==> src/rtl/cpu_run_ctrl.sv <==
// Run/step/halt controller for a small core: gates core advance with a budget,
// a single-address breakpoint and a host command channel.
module cpu_run_ctrl #(
   parameter int CNT_W = 8
) (
   input  logic             clk,
   input  logic             reset,
   input  logic             cmd_valid,
   output logic             cmd_ready,
   input  logic [1:0]       cmd_op,
   input  logic [CNT_W-1:0] cmd_arg,
   input  logic [3:0]       pc_in,
   output logic             core_en,
   output logic             halted,
   output logic [1:0]       halt_cause,
   output logic [CNT_W-1:0] retired
);

   typedef enum logic [1:0] {
      ST_HALTED,
      ST_RUN,
      ST_STEP
   } state_t;

   localparam logic [1:0] OP_RUN    = 2'b00;
   localparam logic [1:0] OP_STEP   = 2'b01;
   localparam logic [1:0] OP_HALT   = 2'b10;
   localparam logic [1:0] OP_SET_BP = 2'b11;

   localparam logic [1:0] CAUSE_RESET = 2'b00;
   localparam logic [1:0] CAUSE_HALT  = 2'b01;
   localparam logic [1:0] CAUSE_BP    = 2'b10;
   localparam logic [1:0] CAUSE_DONE  = 2'b11;

   state_t             state_q, state_d;
   logic [CNT_W-1:0]   budget_q, budget_d;
   logic [CNT_W-1:0]   retired_q, retired_d;
   logic               first_q, first_d;
   logic               bp_en_q, bp_en_d;
   logic [3:0]         bp_addr_q, bp_addr_d;
   logic [1:0]         cause_q, cause_d;
   logic               accept;
   logic               bp_hit;

   always_comb begin
      state_d   = state_q;
      budget_d  = budget_q;
      retired_d = retired_q;
      first_d   = first_q;
      bp_en_d   = bp_en_q;
      bp_addr_d = bp_addr_q;
      cause_d   = cause_q;

      cmd_ready = (state_q != ST_STEP);
      accept    = cmd_valid && cmd_ready;
      // The first RUN cycle never hits, so a resume from a breakpoint moves past it.
      bp_hit    = (state_q == ST_RUN) && bp_en_q && (pc_in == bp_addr_q) && !first_q;
      core_en   = reset && ((state_q == ST_STEP) || ((state_q == ST_RUN) && !bp_hit));

      if (core_en && (retired_q != '1)) begin
         retired_d = retired_q + CNT_W'(1);
      end

      if (accept && (cmd_op == OP_SET_BP)) begin
         bp_addr_d = cmd_arg[3:0];
         bp_en_d   = cmd_arg[4];
      end

      case (state_q)
         ST_HALTED: begin
            if (accept && (cmd_op == OP_RUN)) begin
               state_d   = ST_RUN;
               budget_d  = cmd_arg;
               retired_d = '0;
               first_d   = 1'b1;
            end else if (accept && (cmd_op == OP_STEP)) begin
               state_d   = ST_STEP;
               retired_d = '0;
            end
         end
         ST_RUN: begin
            first_d = 1'b0;
            // Stop causes are checked in priority order: breakpoint, budget, HALT.
            if (bp_hit) begin
               state_d = ST_HALTED;
               cause_d = CAUSE_BP;
            end else begin
               if (budget_q != '0) begin
                  budget_d = budget_q - CNT_W'(1);
               end
               if (budget_q == CNT_W'(1)) begin
                  state_d = ST_HALTED;
                  cause_d = CAUSE_DONE;
               end else if (accept && (cmd_op == OP_HALT)) begin
                  state_d = ST_HALTED;
                  cause_d = CAUSE_HALT;
               end
            end
         end
         ST_STEP: begin
            state_d = ST_HALTED;
            cause_d = CAUSE_DONE;
         end
         default: begin
            state_d = ST_HALTED;
         end
      endcase
   end

   always_ff @(posedge clk) begin
      if (!reset) begin
         state_q   <= ST_HALTED;
         budget_q  <= '0;
         retired_q <= '0;
         first_q   <= 1'b0;
         bp_en_q   <= 1'b0;
         bp_addr_q <= '0;
         cause_q   <= CAUSE_RESET;
      end else begin
         state_q   <= state_d;
         budget_q  <= budget_d;
         retired_q <= retired_d;
         first_q   <= first_d;
         bp_en_q   <= bp_en_d;
         bp_addr_q <= bp_addr_d;
         cause_q   <= cause_d;
      end
   end

   assign halted     = (state_q == ST_HALTED);
   assign halt_cause = cause_q;
   assign retired    = retired_q;

endmodule

==> config.mk <==
export PLATFORM = asap7
export DESIGN_NAME = cpu_run_ctrl
export DESIGN_NICKNAME = d
export VERILOG_FILES = /design/src/rtl/cpu_run_ctrl.sv
export SDC_FILE = /design/constraint.sdc
export NUM_CORES = 1
export LEC_CHECK = 0
export BUFFER_PORTS_ARGS = -buffer_cell BUFx2_ASAP7_75t_R
export CORE_ASPECT_RATIO = 1.5
export CORE_MARGIN = 2.5
export CORE_UTILIZATION = 37
export CORNER = TC
export DETAILED_ROUTE_END_ITERATION = 10
export MAX_ROUTING_LAYER = M5
export SLEW_MARGIN = 20
export SYNTH_ARGS = -nofsm -noshare
export SYNTH_HDL_FRONTEND = slang
export SYNTH_SLANG_ARGS = --single-unit
==> constraint.sdc <==
# times in ps, capacitances in fF
create_clock -name clk -period 598 [get_ports clk]
set_clock_uncertainty 5 [all_clocks]
set_input_delay 29.9 -clock clk [delete_from_list [all_inputs] [get_ports clk]]
set_output_delay 29.9 -clock clk [all_outputs]
set_load 0.5 [all_outputs]
==> asap7_excerpts/config.mk <==
# Excerpt of asap7/config.mk
# A value set with ?= is a default, which the design's own settings replace.
export DONT_USE_CELLS          = *x1p*_ASAP7* *xp*_ASAP7*
export DONT_USE_CELLS          += SDF* ICG*
export IO_PLACER_H             ?= M4
export IO_PLACER_V             ?= M5
export MIN_ROUTING_LAYER       ?= M2
export MIN_CLK_ROUTING_LAYER   ?= M4
export MAX_ROUTING_LAYER       ?= M7
==> asap7_excerpts/tech.lef <==
# Excerpt of asap7/lef/asap7_tech_1x_201209.lef
LAYER M1
  TYPE ROUTING ;
  DIRECTION VERTICAL ;
  PITCH 0.036 ;
  WIDTH 0.018 ;
END M1
LAYER M2
  TYPE ROUTING ;
  DIRECTION HORIZONTAL ;
  WIDTH 0.018 ;
  PITCH 0.045 0.036 ;
END M2
LAYER M3
  TYPE ROUTING ;
  DIRECTION VERTICAL ;
  PITCH 0.036 ;
  WIDTH 0.018 ;
END M3
LAYER M4
  TYPE ROUTING ;
  DIRECTION HORIZONTAL ;
  PITCH 0.048 ;
  WIDTH 0.024 ;
END M4
LAYER M5
  TYPE ROUTING ;
  DIRECTION VERTICAL ;
  PITCH 0.048 ;
  WIDTH 0.024 ;
END M5
LAYER M6
  TYPE ROUTING ;
  DIRECTION HORIZONTAL ;
  PITCH 0.064 ;
  WIDTH 0.032 ;
END M6
LAYER M7
  TYPE ROUTING ;
  DIRECTION VERTICAL ;
  PITCH 0.064 ;
  WIDTH 0.032 ;
  TYPE ROUTING ;
  DIRECTION VERTICAL ;
END M7
# Excerpt of asap7/lef/asap7sc7p5t_28_R_1x_220121a.lef
SITE asap7sc7p5t
  CLASS CORE ;
  SIZE 0.054 BY 0.270 ;
END asap7sc7p5t
==> asap7_excerpts/setRC.tcl <==
# Excerpt of asap7/setRC.tcl
# kohm/um and fF/um, for estimates until the routed wires are extracted.
set_layer_rc -layer M2 -resistance 4.62311E-02 -capacitance 1.84542E-01
set_layer_rc -layer M3 -resistance 3.63251E-02 -capacitance 1.53955E-01
set_layer_rc -layer M4 -resistance 2.03083E-02 -capacitance 1.89434E-01
set_layer_rc -layer M5 -resistance 1.93005E-02 -capacitance 1.71593E-01
set_layer_rc -layer M6 -resistance 1.18619E-02 -capacitance 1.76146E-01
set_layer_rc -layer M7 -resistance 1.25311E-02 -capacitance 1.47030E-01
set_wire_rc -signal -resistance 3.23151E-02 -capacitance 1.73323E-01
set_wire_rc -clock -resistance 5.13971E-02 -capacitance 1.44549E-01
==> asap7_excerpts/cells.lib <==
/* Excerpt of the cell library that the flow read, with its values unchanged. Cells: for some kinds
   of gate, the type with the most total area after synthesis of run 1. It also covers part of the
   worst setup path after layout of run 1. Delay tables are given for some arcs of that path. All
   files have the units and conditions of the first. Everything else is left out. */
/* asap7/lib/NLDM/asap7sc7p5t_AO_RVT_TT_nldm_211120.lib.gz */
library (asap7sc7p5t_AO_RVT_TT_nldm_211120) {
  delay_model : table_lookup;
  capacitive_load_unit (1,ff);
  leakage_power_unit : "1pW";
  time_unit : "1ps";
  voltage_unit : "1V";
  nom_temperature : 25;
  nom_voltage : 0.7;
  operating_conditions (PVT_0P7V_25C) {
    process : 1;
    temperature : 25;
    voltage : 0.7;
  }
  cell (AO21x1_ASAP7_75t_R) {
    area : 0.08748;
    leakage_power () {
      value : 121.333;
    }
    pin (Y) {
      direction : output;
      function : "(A1 * A2) + (B)";
      max_capacitance : 46.08;
    }
    pin (A1) {
      direction : input;
      capacitance : 0.556025;
    }
    pin (A2) {
      direction : input;
      capacitance : 0.57002;
    }
    pin (B) {
      direction : input;
      capacitance : 0.570737;
    }
  }
}
/* asap7/lib/NLDM/asap7sc7p5t_INVBUF_RVT_TT_nldm_220122.lib.gz */
library (asap7sc7p5t_INVBUF_RVT_TT_nldm_211120) {
  lu_table_template (delay_template_7x7_x1) {
    variable_1 : input_net_transition;
    variable_2 : total_output_net_capacitance;
  }
  cell (BUFx2_ASAP7_75t_R) {
    area : 0.0729;
    pin (Y) {
      direction : output;
      function : "A";
      max_capacitance : 92.16;
      timing () {
        related_pin : "A";
        timing_sense : positive_unate;
        timing_type : combinational;
        cell_fall (delay_template_7x7_x1) {
          index_1 ("5, 10, 20, 40, 80, 160, 320");
          index_2 ("1.44, 2.88, 5.76, 11.52, 23.04, 46.08, 92.16");
          values ( \
            "18.469, 21.5177, 26.7805, 36.4587, 55.2937, 92.8053, 167.651", \
            "20.1543, 23.2247, 28.4881, 38.1668, 57.0363, 94.5265, 169.396", \
            "23.8343, 26.8191, 32.0155, 41.7962, 60.6564, 98.2173, 173.081", \
            "30.2713, 33.4216, 38.7057, 48.4234, 67.1997, 104.667, 179.54", \
            "39.1506, 42.5447, 48.1008, 57.9234, 76.8625, 114.324, 189.127", \
            "51.4428, 55.2048, 61.1634, 71.2342, 90.1515, 127.804, 202.553", \
            "67.8243, 72.1925, 78.8022, 89.4095, 108.375, 145.638, 220.33" \
          );
        }
      }
    }
    pin (A) {
      direction : input;
      capacitance : 0.534279;
    }
  }
}
/* asap7/lib/NLDM/asap7sc7p5t_OA_RVT_TT_nldm_211120.lib.gz */
library (asap7sc7p5t_OA_RVT_TT_nldm_211120) {
  lu_table_template (delay_template_7x7_x1) {
    variable_1 : input_net_transition;
    variable_2 : total_output_net_capacitance;
  }
  cell (OA211x2_ASAP7_75t_R) {
    area : 0.11664;
    pin (Y) {
      direction : output;
      function : "(A1 * B * C) + (A2 * B * C)";
      max_capacitance : 92.16;
      timing () {
        related_pin : "A2";
        timing_sense : positive_unate;
        timing_type : combinational;
        cell_fall (delay_template_7x7_x1) {
          index_1 ("5, 10, 20, 40, 80, 160, 320");
          index_2 ("1.44, 2.88, 5.76, 11.52, 23.04, 46.08, 92.16");
          values ( \
            "31.5578, 35.5282, 41.8861, 52.5695, 72.0952, 109.872, 184.95", \
            "32.887, 36.8456, 43.1907, 53.945, 73.4635, 111.245, 186.321", \
            "35.7935, 39.7477, 46.1009, 56.8596, 76.3913, 114.163, 189.254", \
            "42.454, 46.3592, 52.7151, 63.1819, 82.8913, 120.75, 195.743", \
            "53.2941, 57.3994, 63.9327, 74.7721, 94.315, 132.015, 206.982", \
            "68.507, 72.948, 79.8174, 90.9587, 110.754, 148.618, 223.711", \
            "90.3945, 95.163, 102.684, 114.278, 134.36, 172.45, 247.637" \
          );
        }
      }
    }
    pin (A1) {
      direction : input;
      capacitance : 0.488092;
    }
    pin (A2) {
      direction : input;
      capacitance : 0.516908;
    }
    pin (B) {
      direction : input;
      capacitance : 0.393812;
    }
    pin (C) {
      direction : input;
      capacitance : 0.404454;
    }
  }
}
/* asap7/lib/NLDM/asap7sc7p5t_SEQ_RVT_TT_nldm_220123.lib */
library (asap7sc7p5t_SEQ_RVT_TT_nldm_220123) {
  cell (DFFHQNx1_ASAP7_75t_R) {
    area : 0.2916;
    leakage_power () {
      value : 229.737;
    }
    pin (QN) {
      direction : output;
      function : "IQN";
      max_capacitance : 46.08;
    }
    pin (CLK) {
      direction : input;
      capacitance : 0.474736;
    }
    pin (D) {
      direction : input;
      capacitance : 0.558822;
    }
    ff (IQN,IQNN) {
      clocked_on : "CLK";
      next_state : "!D";
    }
  }
}
/* asap7/lib/NLDM/asap7sc7p5t_SIMPLE_RVT_TT_nldm_211120.lib.gz */
library (asap7sc7p5t_SIMPLE_RVT_TT_nldm_211120) {
  lu_table_template (delay_template_7x7_x1) {
    variable_1 : input_net_transition;
    variable_2 : total_output_net_capacitance;
  }
  cell (NAND2x1_ASAP7_75t_R) {
    area : 0.08748;
    leakage_power () {
      value : 91.2355;
    }
    pin (Y) {
      direction : output;
      function : "(!A) + (!B)";
      max_capacitance : 46.08;
    }
    pin (A) {
      direction : input;
      capacitance : 0.990183;
    }
    pin (B) {
      direction : input;
      capacitance : 0.990331;
    }
  }
  cell (OR5x1_ASAP7_75t_R) {
    area : 0.11664;
    pin (Y) {
      direction : output;
      function : "(A) + (B) + (C) + (D) + (E)";
      max_capacitance : 46.08;
      timing () {
        related_pin : "D";
        timing_sense : positive_unate;
        timing_type : combinational;
        cell_fall (delay_template_7x7_x1) {
          index_1 ("5, 10, 20, 40, 80, 160, 320");
          index_2 ("0.72, 1.44, 2.88, 5.76, 11.52, 23.04, 46.08");
          values ( \
            "44.6908, 49.2115, 56.4954, 68.3549, 88.8618, 127.063, 201.907", \
            "45.8259, 50.3696, 57.6235, 69.4994, 90.048, 128.197, 203.048", \
            "47.8468, 52.3726, 59.6515, 71.5095, 92.0576, 130.219, 205.047", \
            "51.3961, 55.9351, 63.1926, 75.0521, 95.6129, 133.757, 208.621", \
            "56.8545, 61.5112, 68.937, 80.9289, 101.544, 139.736, 214.59", \
            "64.6444, 69.4907, 77.1637, 89.4684, 110.467, 149.096, 224.027", \
            "76.0607, 81.3462, 89.5397, 102.439, 123.923, 162.694, 238.036" \
          );
        }
      }
    }
    pin (A) {
      direction : input;
      capacitance : 0.516661;
    }
    pin (B) {
      direction : input;
      capacitance : 0.469667;
    }
    pin (C) {
      direction : input;
      capacitance : 0.468006;
    }
    pin (D) {
      direction : input;
      capacitance : 0.468636;
    }
    pin (E) {
      direction : input;
      capacitance : 0.505944;
    }
  }
}
Word level (Yosys, flattened, before mapping) --
Cells that the tools add are included.
Storage, ports and cells: ROM bits 0, input port bits 17, bits in registers 26, bits in latches 0, memories 0, output and inout bits 13, word-level logic and storage cells 66, memory bits (writable) 0
Cells by class: $mul 0, eq/ne operators 14, bitwise operators 0, divide/modulo/power cells 0, order comparisons 0, mux-type cells 20, add/sub/neg operators 2, reduce and logical (&&, ||, !) cells 23, shift operators 0
Operator list (count):
- 8-bit 2-to-1 mux | 7
- 2-bit 2-to-1 mux | 8
- 8-bit one-hot mux with 2 select lines | 1
- 1-bit logical AND | 11
- 8-bit by 1-bit adder with 8-bit output, second input constant | 1
- 8-bit by 1-bit == test with 1-bit output, second input constant | 1
- 8-bit != test, second input constant | 1
- 2-bit one-hot mux with 2 select lines | 2
- 8-bit nonzero test | 1
- 8-bit by 1-bit subtractor with 8-bit output, second input constant | 1
- 2-bit == test, second input constant | 3
- 2-bit AND reduction | 3
- 2-bit by 1-bit == test with 1-bit output, second input constant | 2
- 4-bit == test | 1
- 2-bit zero test | 2
- 2-bit by 1-bit != test with 1-bit output, second input constant | 2
- 2-bit != test, second input constant | 2
- 4-bit by 2-bit != test with 1-bit output, second input constant | 1
- 4-bit AND reduction | 1
- 2-bit nonzero test | 2
- 3-bit by 1-bit != test with 1-bit output, second input constant | 1
- 1-bit zero test | 2
- 1-bit one-hot mux with 2 select lines | 1
- 1-bit logical OR | 1
- 1-bit 2-to-1 mux | 1

Logic depth before layout (Yosys ltp) --
Gate-level depths: netlist of run 1.
depth in word-level cells 13, gate-level depth with buffers 6, mapped depth without buffers 5

Worst setup path after synthesis of run 1 --
No wires, ideal clock.
path type flip-flop to flip-flop, start point reg bp_addr_q[0], end point reg retired_q[1] (netlist: retired[1]), required time 572.8 ps, path slack 323.7 ps, setup time 20.2 ps, path buffers 1, data arrival time 249.2 ps, clock period less this slack 274.3 ps, cell stages (with the launch flop) 7, cells stage by stage DFFHQNx1 XNOR2x1 OR5x1 OA211x2 BUFx12f NAND2x2 AND3x2
Between the ends: longest elaborated chain between the ends 12
Ends and longest elaborated chain:
- start: declaration | line 40 | logic [3:0] bp_addr_q, bp_addr_d;
- start signal: assignment | line 125 | bp_addr_q <= bp_addr_d;
- 4-bit == test (*) | line 57 | bp_hit = (state_q == ST_RUN) && bp_en_q && (pc_in == bp_addr_q) && !first_q;
- 1-bit logical AND (*) (2 in a row) | line 57
- 1-bit zero test (*) | line 58 | core_en = reset && ((state_q == ST_STEP) || ((state_q == ST_RUN) && !bp_hit));
- 1-bit logical AND (*) | line 58
- 1-bit logical OR (*) | line 58
- 1-bit logical AND (*) | line 58
- net core_en | line 13 | output logic core_en,
- 1-bit logical AND (*) | line 60 | if (core_en && (retired_q != '1)) begin
- 8-bit 2-to-1 mux (*) | line 60
- 8-bit 2-to-1 mux | line 76 | end else if (accept && (cmd_op == OP_STEP)) begin
- 8-bit 2-to-1 mux | line 71 | if (accept && (cmd_op == OP_RUN)) begin
- 8-bit 2-to-1 mux (*) | line 69 | case (state_q)
- end signal: assignment | line 122 | retired_q <= retired_d;
- end: declaration | line 37 | logic [CNT_W-1:0] retired_q, retired_d;
Mark *: on every way through the listed nets, which the timed path passes. The rest lies on a longest branch. A chain may end at the register's enable or synchronous reset.

Worst setup path after layout of run 1 --
start point reg state_q[1], end point out core_en
Between the ends: longest elaborated chain between the ends 8, elaborated cells between the ends (all ways) 9, those cells by class eq/ne (2); reduce/logical (7)
Ends and longest elaborated chain:
- start: declaration | line 35 | state_t state_q, state_d;
- start signal: assignment | line 120 | state_q <= state_d;
- 2-bit by 1-bit == test with 1-bit output | line 57, 58
- 1-bit logical AND (3 in a row) | line 57
- 1-bit zero test | line 58
- 1-bit logical AND | line 58
- 1-bit logical OR (*) | line 58
- 1-bit logical AND (*) | line 58
- end: declaration | line 13
Mark *: on every way between the ends. The rest lies on a longest branch, timed or not.

The excerpt's cells in the synthesized netlist of run 1 --
Cells by type:
- DFFHQNx1 | count 26, area of all instances 7.582 µm²
- NAND2x1 | count 19, area of all instances 1.662 µm²
- AO21x1 | count 16, area of all instances 1.400 µm²
- OA211x2 | count 9, area of all instances 1.050 µm²
- BUFx2 | count 4, area of all instances 0.292 µm²
- OR5x1 | count 2, area of all instances 0.233 µm²
- types not in the excerpt (28) | count 109, area of all instances 10.512 µm²
- total | count 185, area of all instances 22.730 µm²

Cell delays on the worst setup path of the routed design of run 1 --
Loads are pin plus wire capacitance. Wire resistance can move a delay away from a plain table lookup.
Launch: path type flip-flop to output port, launch clock arrival 51.7 ps
Arc by arc:
- DFFHQNx1 | timing arc CLK to QN, edges rise to rise, wire delay to the input 0.0 ps, input transition 45.5 ps, fanout 12, load capacitance 8.82 fF, arc delay 96.6 ps
- INVx1 | timing arc A to Y, edges rise to fall, wire delay to the input 0.3 ps, input transition 89.8 ps, fanout 4, load capacitance 3.04 fF, arc delay 35.3 ps
- OR5x1 | timing arc D to Y, edges fall to fall, wire delay to the input 0.2 ps, input transition 41.0 ps, fanout 4, load capacitance 3.12 fF, arc delay 64.2 ps
- OA211x2 | timing arc A2 to Y, edges fall to fall, wire delay to the input 0.2 ps, input transition 34.3 ps, fanout 14, load capacitance 12.95 fF, arc delay 62.6 ps
- BUFx2 | timing arc A to Y, edges fall to fall, wire delay to the input 1.7 ps, input transition 56.8 ps, fanout 1, load capacitance 0.72 fF, arc delay 32.4 ps
At the end point: data arrival time 345.3 ps, required time 563.1 ps, path slack 217.8 ps

==> impl_metrics.csv, run 1 <==
group,metric,value,unit
status,status,"finished clean",
job,cap_violations,0,
synthesis,synth_warnings,1,
detailed_routing,wl,511,um
sta,timing.fmax,2.63,GHz
sta,fin_crit_sh,0.636,
cells_and_area,drive_gt1_frac,0.350,
synthesis,synthTopCellsByArea,"DFFHQNx1 (33%), NAND2x1 (7.3%), AO21x1 (6.2%), NOR2x1 (5.4%), INVx1 (4.6%)",
sta,finalCriticalPeriod,380,ps
cts,clock_latency,52,ps
sta,setup_ws,218,ps
placement,finalWeightedCongestion,0.574,
sta,slew_headroom,0.580,
synthesis,yosysMostFrequentCell,"DFFHQNx1",
cells_and_area,nets,238,
cells_and_area,antennaDiodeCount,0,
cts,htreeDepth,1,
sta,hold_viol,0,
cts,path_clk_slew,45,ps
global_route,grt_first_pass_wirelength,809,um
power_and_ir_drop,leakagePower,22.4,nW
worst_setup_path,crit_type,"reg2out",
synthesis,yosysTopAreaCell,"DFFHQNx1",
detailed_routing,postRouteAntennaNets,0,
worst_setup_path,reg2regPathDepth,5,
floorplan,pin_count,30,
detailed_routing,route.m4.wl,40,um
detailed_routing,avgViaCountPerCell,6.22,
synthesis,async_reset_ff_frac,0,
worst_hold_path,worstHoldStart,"cmd_op[1]",
power_and_ir_drop,p_per_area,3990,mW/mm^2
detailed_routing,drt-m2-wl,185,um
worst_hold_path,holdPathEnd,"state_q[1]",
sta,finalSetupViolations,0,
cts,root_buffer,"BUFx2",
power_and_ir_drop,finalPower,0.108,mW
cts,cts_inserted_buffers,3,
sta,slew_violations,0,
cells_and_area,fillers,338,
placement,placed_area,26.1,um^2
synthesis,synth-seq-cells,26,
sta,finalHoldWorstSlack,4.06,ps
worst_setup_path,path_max_fanout,14,
floorplan,start_util,0.392,
synthesis,ys_types,34,
cells_and_area,final_cells,288,
detailed_routing,drc,0,
worst_setup_path,cp-end-kind,"primary output",
placement,dp_hpwl,409,um
worst_setup_path,cp_data_required_time,563,ps
cts,cts_tree,"done",
worst_setup_path,r2r_start,"state_q[1]",
worst_setup_path,reg2reg_slack,267,ps
synthesis,syn_area,22.7,um^2
detailed_routing,drtIter0Drc,55,
detailed_routing,wl_per_cell,1.77,um
detailed_routing,drt_pass1_iterations,2,
synthesis,seq_area_frac_synth,0.334,
placement,pre_cts_ws,272,ps
floorplan,core_area,58.0,um^2
worst_hold_path,whs_path_depth,3,
cells_and_area,multiInputGateArea,13.4,um^2
synthesis,synth_commonest_cells,"DFFHQNx1 (26), INVx1 (24), NAND2x1 (19)",
floorplan,dieHeight,14.6,um
sta,grt_setup_unrepaired,"false",
synthesis,syn_area_per_cell,0.123,um^2
placement,place_inst,276,
power_and_ir_drop,max-vdd-ir-drop,0.846,mV
global_route,grt_usage,0.0487,
global_route,grt_max_degree,21,
cells_and_area,area_growth,19.0,%
synthesis,synthCells,185,
floorplan,row_count,34,
cells_and_area,fin_area,27.0,um^2
sta,tns,0,ps
worst_setup_path,crit_arrival,345,ps
worst_setup_path,cp-start-kind,"flop",
cells_and_area,regArea,7.58,um^2
worst_hold_path,min-delay-path-class,"in2reg",
synthesis,synthFlopType,"DFFHQNx1",
detailed_routing,wl_m3,260,um
cts,cts.path.max_buffers,2,
cells_and_area,final_util,0.466,
cts,cts.sinks,26,
placement,place.port_buffers,29,
global_route,grt-ovfl-total,0,
synthesis,synth_nets,202,
sta,tightest_slew,134,ps
synthesis,synth_top_area_frac,0.334,
floorplan,die_w,11.4,um
detailed_routing,vias,1791,
worst_setup_path,reg2reg_to,"retired[4]",
floorplan,die_area,166,um^2
global_route,grt_pass1_vias,1714,
==> power by group <==
| group | internal [mW] | switching (mW) |
|---|---|---|
| sequential | 0.0546 | 0.00258 |
| combinational | 0.0128 | 0.0134 |
| clock | 0.00826 | 0.0161 |
==> registers in the layout, summed over array words and instances, names as in the netlist <==
register	count
bp_addr_q	4
first_q	1
retired	8
state_q	2
bp_en_q	1
budget_q	8
halt_cause	2
==> layer usage <==
layer  up-vias  share of wire  track usage
M7           -              0            -
M6           0              0            -
M3          72           0.51       0.0795
M5           0          0.047       0.0149
M4          18          0.078       0.0159
M2         971           0.36       0.0702
M1         730              -            -
==> timing repair <==
item	CTS	global route
hold buffers	8	0
resized for setup	0	0
hold endpoints to repair	8	0
setup buffers	0	0
==> cells in the final DEF (no fill, tap or decap), drive strengths merged, types with 3 or more instances in the layout <==
master | netlist | layout
NOR2 | 14 | 14
INV | 24 | 24
OA21 | 4 | 4
OAI21 | 3 | 3
OR3 | 8 | 8
AND4 | 7 | 7
OA211 | 9 | 9
XNOR2 | 4 | 4
AND2 | 6 | 6
AO32 | 7 | 7
NAND2 | 21 | 21
AND3 | 11 | 11
AO21 | 17 | 17
DFFHQN | 26 | 26
BUF | 6 | 41
AND5 | 4 | 4
==> how the worst max path moves through the flow <==
stage	startpoint	end	cells after the start
2_1_floorplan	bp_addr_q[0]	retired[1]	6
3_3_place_gp	state_q[1]	retired[1]	5
3_5_place_dp	state_q[1]	retired[1]	5
4_1_cts	state_q[1]	core_en	4
5_1_grt	state_q[1]	core_en	4
6_report	state_q[1]	core_en	4
==> cell families after synthesis <==
family          share of synthesized area
buf+inv                            0.0770
flops                               0.334
xor+xnor                           0.0359
compound gates                      0.239
simple gates                        0.314
==> cell type report <==
cell class | count | share of cell area
clock buffers | 4 | 0.0124
inverters | 24 | 0.0388
multi-input cells | 129 | 0.495
flip-flops and latches | 26 | 0.280
well taps | 68 | 0.0733
repair buffers | 37 | 0.0997
==> worst max-delay path, stage by stage, from the launching register on <==
cell and delay [ps]:
DFFHQNx1 97, INVx1 35, OR5x1 64, OA211x2 63
BUFx2 32
Note: power is estimated with default switching activity, not from simulation.
==> run 2: changes to the inputs <==
clock period = 325 ps   (was 598 ps; I/O delays follow)
==> impl_metrics.csv, run 2 (synthesized netlist as in run 1, its figures left out) <==
group,metric,value,unit
detailed_routing,wl,505,um
global_route,grt_first_pass_wirelength,791,um
sta,slew_violations,0,
cts,cts.sinks,26,
floorplan,dieHeight,14.6,um
floorplan,row_count,34,
cts,cts_resized,0,
cells_and_area,nets,248,
detailed_routing,avgViaCountPerCell,6.02,
worst_setup_path,reg2regPathDepth,6,
floorplan,die_w,11.4,um
cts,root_buffer,"BUFx2",
placement,place_inst,278,
sta,grt_setup_unrepaired,"false",
placement,finalWeightedCongestion,0.583,
placement,placed_area,26.3,um^2
worst_setup_path,cp-end-kind,"primary output",
floorplan,pin_count,30,
sta,tightest_slew,92.1,ps
detailed_routing,postRouteAntennaNets,0,
cells_and_area,fillers,334,
global_route,grtUsagem3,0.0791,
global_route,grt_pass1_vias,1736,
cts,cts_tree,"done",
cts,htreeDepth,1,
detailed_routing,drc,0,
sta,timing.fmax,3.45,GHz
detailed_routing,wl_per_cell,1.70,um
cells_and_area,final_cells,297,
power_and_ir_drop,max-vdd-ir-drop,1.47,mV
sta,finalSetupViolations,0,
cells_and_area,fin_area,27.7,um^2
cells_and_area,final_util,0.478,
power_and_ir_drop,p_per_area,6930,mW/mm^2
detailed_routing,vias,1789,
placement,dp_hpwl,404,um
worst_setup_path,crit_arrival,269,ps
worst_setup_path,crit_type,"reg2out",
detailed_routing,drtIter0Drc,67,
worst_setup_path,cp_data_required_time,304,ps
floorplan,die_area,166,um^2
placement,place.port_buffers,29,
cells_and_area,layout_commonest_cell,"BUFx2",
global_route,m2_usage,0.0663,
sta,tns,0,ps
sta,fin_crit_sh,0.893,
cts,clock_latency,50,ps
cells_and_area,area_growth,21.9,%
worst_setup_path,crit_path_cell_trace,"XNOR2x1 > OR5x1 > OA211x2 > BUFx2",
sta,hold_viol,0,
floorplan,core_area,58.0,um^2
worst_setup_path,cp_slowest_cell,"DFFHQNx1",
job,cap_violations,0,
worst_setup_path,cp-start-kind,"flop",
worst_hold_path,whs_path_depth,4,
sta,finalCriticalPeriod,290,ps
power_and_ir_drop,leakagePower,23.5,nW
cells_and_area,layout_common_cells,"BUFx2 (46), DFFHQNx1 (26), INVx1 (24)",
global_route,grt-ovfl-total,0,
worst_setup_path,crit_path_max_incr_delay,68,ps
worst_hold_path,min-delay-path-class,"in2reg",
placement,pre_cts_ws,40.2,ps
cells_and_area,drive_gt1_frac,0.376,
worst_setup_path,path_max_fanout,4,
global_route,grt_max_degree,21,
global_route,grt_use_m4,0.0146,
sta,setup_ws,34.8,ps
global_route,top_usage_layer,"M3",
global_route,grt_usage,0.0474,
cells_and_area,antennaDiodeCount,0,
status,status,"finished clean",
floorplan,start_util,0.392,
sta,slew_headroom,0.712,
cts,cts.path.max_buffers,2,
cts,cts_inserted_buffers,3,
cts,path_clk_slew,43,ps
detailed_routing,drt_pass1_iterations,2,
[run 2: cell types whose count changed in the layout (fill, tap and decap cells not counted)]
| cell | previous run | this run |
|---|---|---|
| BUFx2 | 40 | 46 |
| BUFx4f | 1 | 0 |
| BUFx3 | 0 | 4 |
[run 2: final timing paths]
kind | startpoint | endpoint | slack [ps]
worst min register to register | halt_cause[0] | halt_cause[0] | 62
worst min-delay path | cmd_op[1] | state_q[0] | 4
worst max register to register | bp_addr_q[0] | retired[4] | 37
worst max-delay path | bp_addr_q[0] | core_en | 35
[run 2: layout make-up]
class	count	area [um^2]	share of cell area
flip-flops and latches	26	7.58	0.274
inverters	24	1.05	0.0379
clock buffers	3	0.219	0.00789
multi-input cells	129	13.4	0.483
well taps	68	1.98	0.0715
repair buffers	47	3.48	0.126
[run 2: per-stage QoR]
stage               total power, mW  hold slack, ps
global placement              0.156            43.0
floorplan                     0.148            19.3
finish                        0.192            3.70
detailed placement            0.156            43.4
CTS                           0.193            2.82
global route                  0.198            1.74
[run 2: report_power, final]
part	leakage [nW]	total (mW)	internal, mW	switching [mW]
logic	17.5	0.0501	0.0251	0.0250
registers	5.76	0.105	0.100	0.00450
clock network	0.205	0.0370	0.00972	0.0273
total	23.5	0.192	0.135	0.0567
[run 2: worst max-delay path: cells and delay by family (launching register included)]
kind | cells | cell delay, ps
DFF | 1 | 68
buffers and inverters | 1 | 23
xor gates and xnor gates | 1 | 26
and+or+nand+nor | 1 | 60
AOI/OAI and AO/OA | 1 | 42
[run 2: per-layer routing]
layer	up-vias	wire length (um)
M7	-	0
M6	0	0
M5	0	25
M4	17	37
M3	77	259
M2	946	182
M1	749	-
[run 2: timing repair]
| item | CTS | global route |
|---|---|---|
| endpoints found under the hold margin | 12 | 0 |
| setup buffers | 0 | 2 |
| hold buffers | 14 | 0 |
| setup endpoints to repair | 0 | 1 |
==> run 3: changes to the inputs <==
BUFFER_PORTS_ARGS = -buffer_cell BUFx4_ASAP7_75t_R   (was -buffer_cell BUFx2_ASAP7_75t_R)
==> impl_metrics.csv, run 3 (synthesized netlist as in run 1, its figures left out) <==
group,metric,value,unit
status,status,"finished clean",
worst_setup_path,crit_type,"reg2out",
cts,path_clk_slew,43,ps
worst_setup_path,reg2regPathDepth,6,
power_and_ir_drop,pwr-share-clk,0.192,
global_route,grt_max_degree,21,
cts,htreeDepth,1,
cts,root_buffer,"BUFx2",
cts,cts.sinks,26,
cells_and_area,drive_gt1_frac,0.364,
worst_setup_path,reg2reg_slack,34,ps
power_and_ir_drop,p_switching,0.0567,mW
worst_setup_path,cp-end-kind,"primary output",
global_route,grt_usage,0.0480,
cells_and_area,layout_commonest_cell,"BUFx4",
power_and_ir_drop,p_per_area,6870,mW/mm^2
worst_setup_path,r2r_start,"bp_addr_q[0]",
worst_setup_path,endpoint,"core_en",
worst_setup_path,cp-startpoint,"bp_addr_q[0]",
cts,cts.path.max_buffers,2,
cells_and_area,layout_common_cells,"BUFx4 (29), DFFHQNx1 (26), INVx1 (24)",
global_route,grt_first_pass_wirelength,808,um
detailed_routing,drc,0,
power_and_ir_drop,p_seq_frac,0.540,
sta,finalCriticalPeriod,292,ps
floorplan,die_area,166,um^2
sta,tightest_slew,93.4,ps
worst_setup_path,path_max_fanout,4,
floorplan,die_w,11.4,um
cells_and_area,final_cells,293,
placement,dp_hpwl,403,um
worst_setup_path,crit_arrival,271,ps
sta,slew_headroom,0.708,
floorplan,core_area,58.0,um^2
detailed_routing,wl,500,um
cells_and_area,multiInputGateArea,13.4,um^2
cts,cts_tree,"done",
cells_and_area,fillers,314,
cells_and_area,nets,244,
worst_setup_path,cp_data_required_time,304,ps
worst_setup_path,cp-start-kind,"flop",
cells_and_area,antennaDiodeCount,0,
placement,place_inst,279,
sta,grt_setup_unrepaired,"false",
placement,place.port_buffers,29,
detailed_routing,drt_pass1_iterations,2,
sta,finalSetupViolations,0,
detailed_routing,avgViaCountPerCell,6.09,
cells_and_area,area_growth,24.4,%
sta,hold_viol,0,
power_and_ir_drop,swShare,0.292,
floorplan,row_count,34,
detailed_routing,vias,1785,
cts,cts_resized,0,
power_and_ir_drop,p_int,0.137,mW
detailed_routing,postRouteAntennaNets,0,
global_route,grt_pass1_vias,1713,
power_and_ir_drop,combPwrFrac,0.268,
worst_hold_path,whs_path_depth,4,
power_and_ir_drop,leakagePower,25.2,nW
placement,finalWeightedCongestion,0.558,
sta,slew_violations,0,
detailed_routing,wl_per_cell,1.71,um
floorplan,pin_count,30,
floorplan,start_util,0.392,
cts,clock_latency,50,ps
floorplan,dieHeight,14.6,um
cells_and_area,regArea,7.58,um^2
global_route,grt-ovfl-total,0,
power_and_ir_drop,max-vdd-ir-drop,1.67,mV
sta,timing.fmax,3.43,GHz
worst_setup_path,reg2reg_to,"retired[4]",
detailed_routing,drtIter0Drc,65,
cts,cts_inserted_buffers,3,
job,cap_violations,0,
worst_hold_path,min-delay-path-class,"in2reg",
sta,tns,0,ps
sta,fin_crit_sh,0.898,
==> run 3: cell count changes in the layout (fill, tap and decap cells not counted) <==
cell and change:
BUFx4 +29, BUFx2 -33
==> run 3: area by class of cell <==
type,count,share of cell area
multi-input cells,129,0.474
flip-flops and latches,26,0.268
repair buffers,43,0.143
well taps,68,0.0701
inverters,24,0.0371
clock buffers,3,0.00774
==> run 3: what timing repair did <==
action	4_1_cts	5_1_grt
setup buffers	1	0
hold buffers	10	0
endpoints found under the hold margin	9	0
endpoints found under the setup margin	1	0
==> run 3: stage by stage <==
| step | hold WS, ps | worst slack (ps) | total power [mW] | util | cell area [um^2] |
|---|---|---|---|---|---|
| finish | 2.58 | 33.0 | 0.194 | 0.487 | 28.3 |
| global route | 1.63 | 24.2 | 0.202 | 0.487 | 28.3 |
| CTS | 1.78 | 32.1 | 0.196 | 0.487 | 28.3 |
| detailed placement | 47.3 | 40.3 | 0.159 | 0.470 | 27.2 |
| global placement | 48.0 | 43.1 | 0.160 | 0.470 | 27.2 |
| floorplan | 19.3 | 50.7 | 0.148 | - | 22.7 |
==> run 3: worst min-delay path by stage <==
stage                     from          end
floorplan            cmd_valid   state_q[1]
global placement     cmd_valid   state_q[1]
detailed placement   cmd_valid   state_q[1]
CTS                 cmd_arg[6]  budget_q[6]
global route        cmd_arg[6]  budget_q[6]
finish              cmd_arg[6]  budget_q[6]
==> run 3: power by group through the flow <==
stage	clock network [mW]	logic [mW]	registers [mW]
after detailed placement	0	0.0502	0.109
final	0.0373	0.0521	0.105
after CTS	0.0385	0.0525	0.105
after global routing	0.0414	0.0550	0.105
after global placement	0	0.0503	0.109
after floorplan	0	0.0391	0.109
==> run 3: critical path: stages, from the launching register on <==
cell and delay (ps):
DFFHQNx1 69, XNOR2x1 26, OR5x1 59, OA211x2 39
BUFx4 27
==> run 3: per-layer routing <==
| metal | track usage | wire length, um | part of all wire |
|---|---|---|---|
| M2 | 0.0733 | 181 | 0.36 |
| M3 | 0.0791 | 260 | 0.52 |
| M4 | 0.0144 | 39 | 0.078 |
| M5 | 0.0105 | 18 | 0.036 |
| M6 | - | 0 | 0 |
| M7 | - | 0 | 0 |
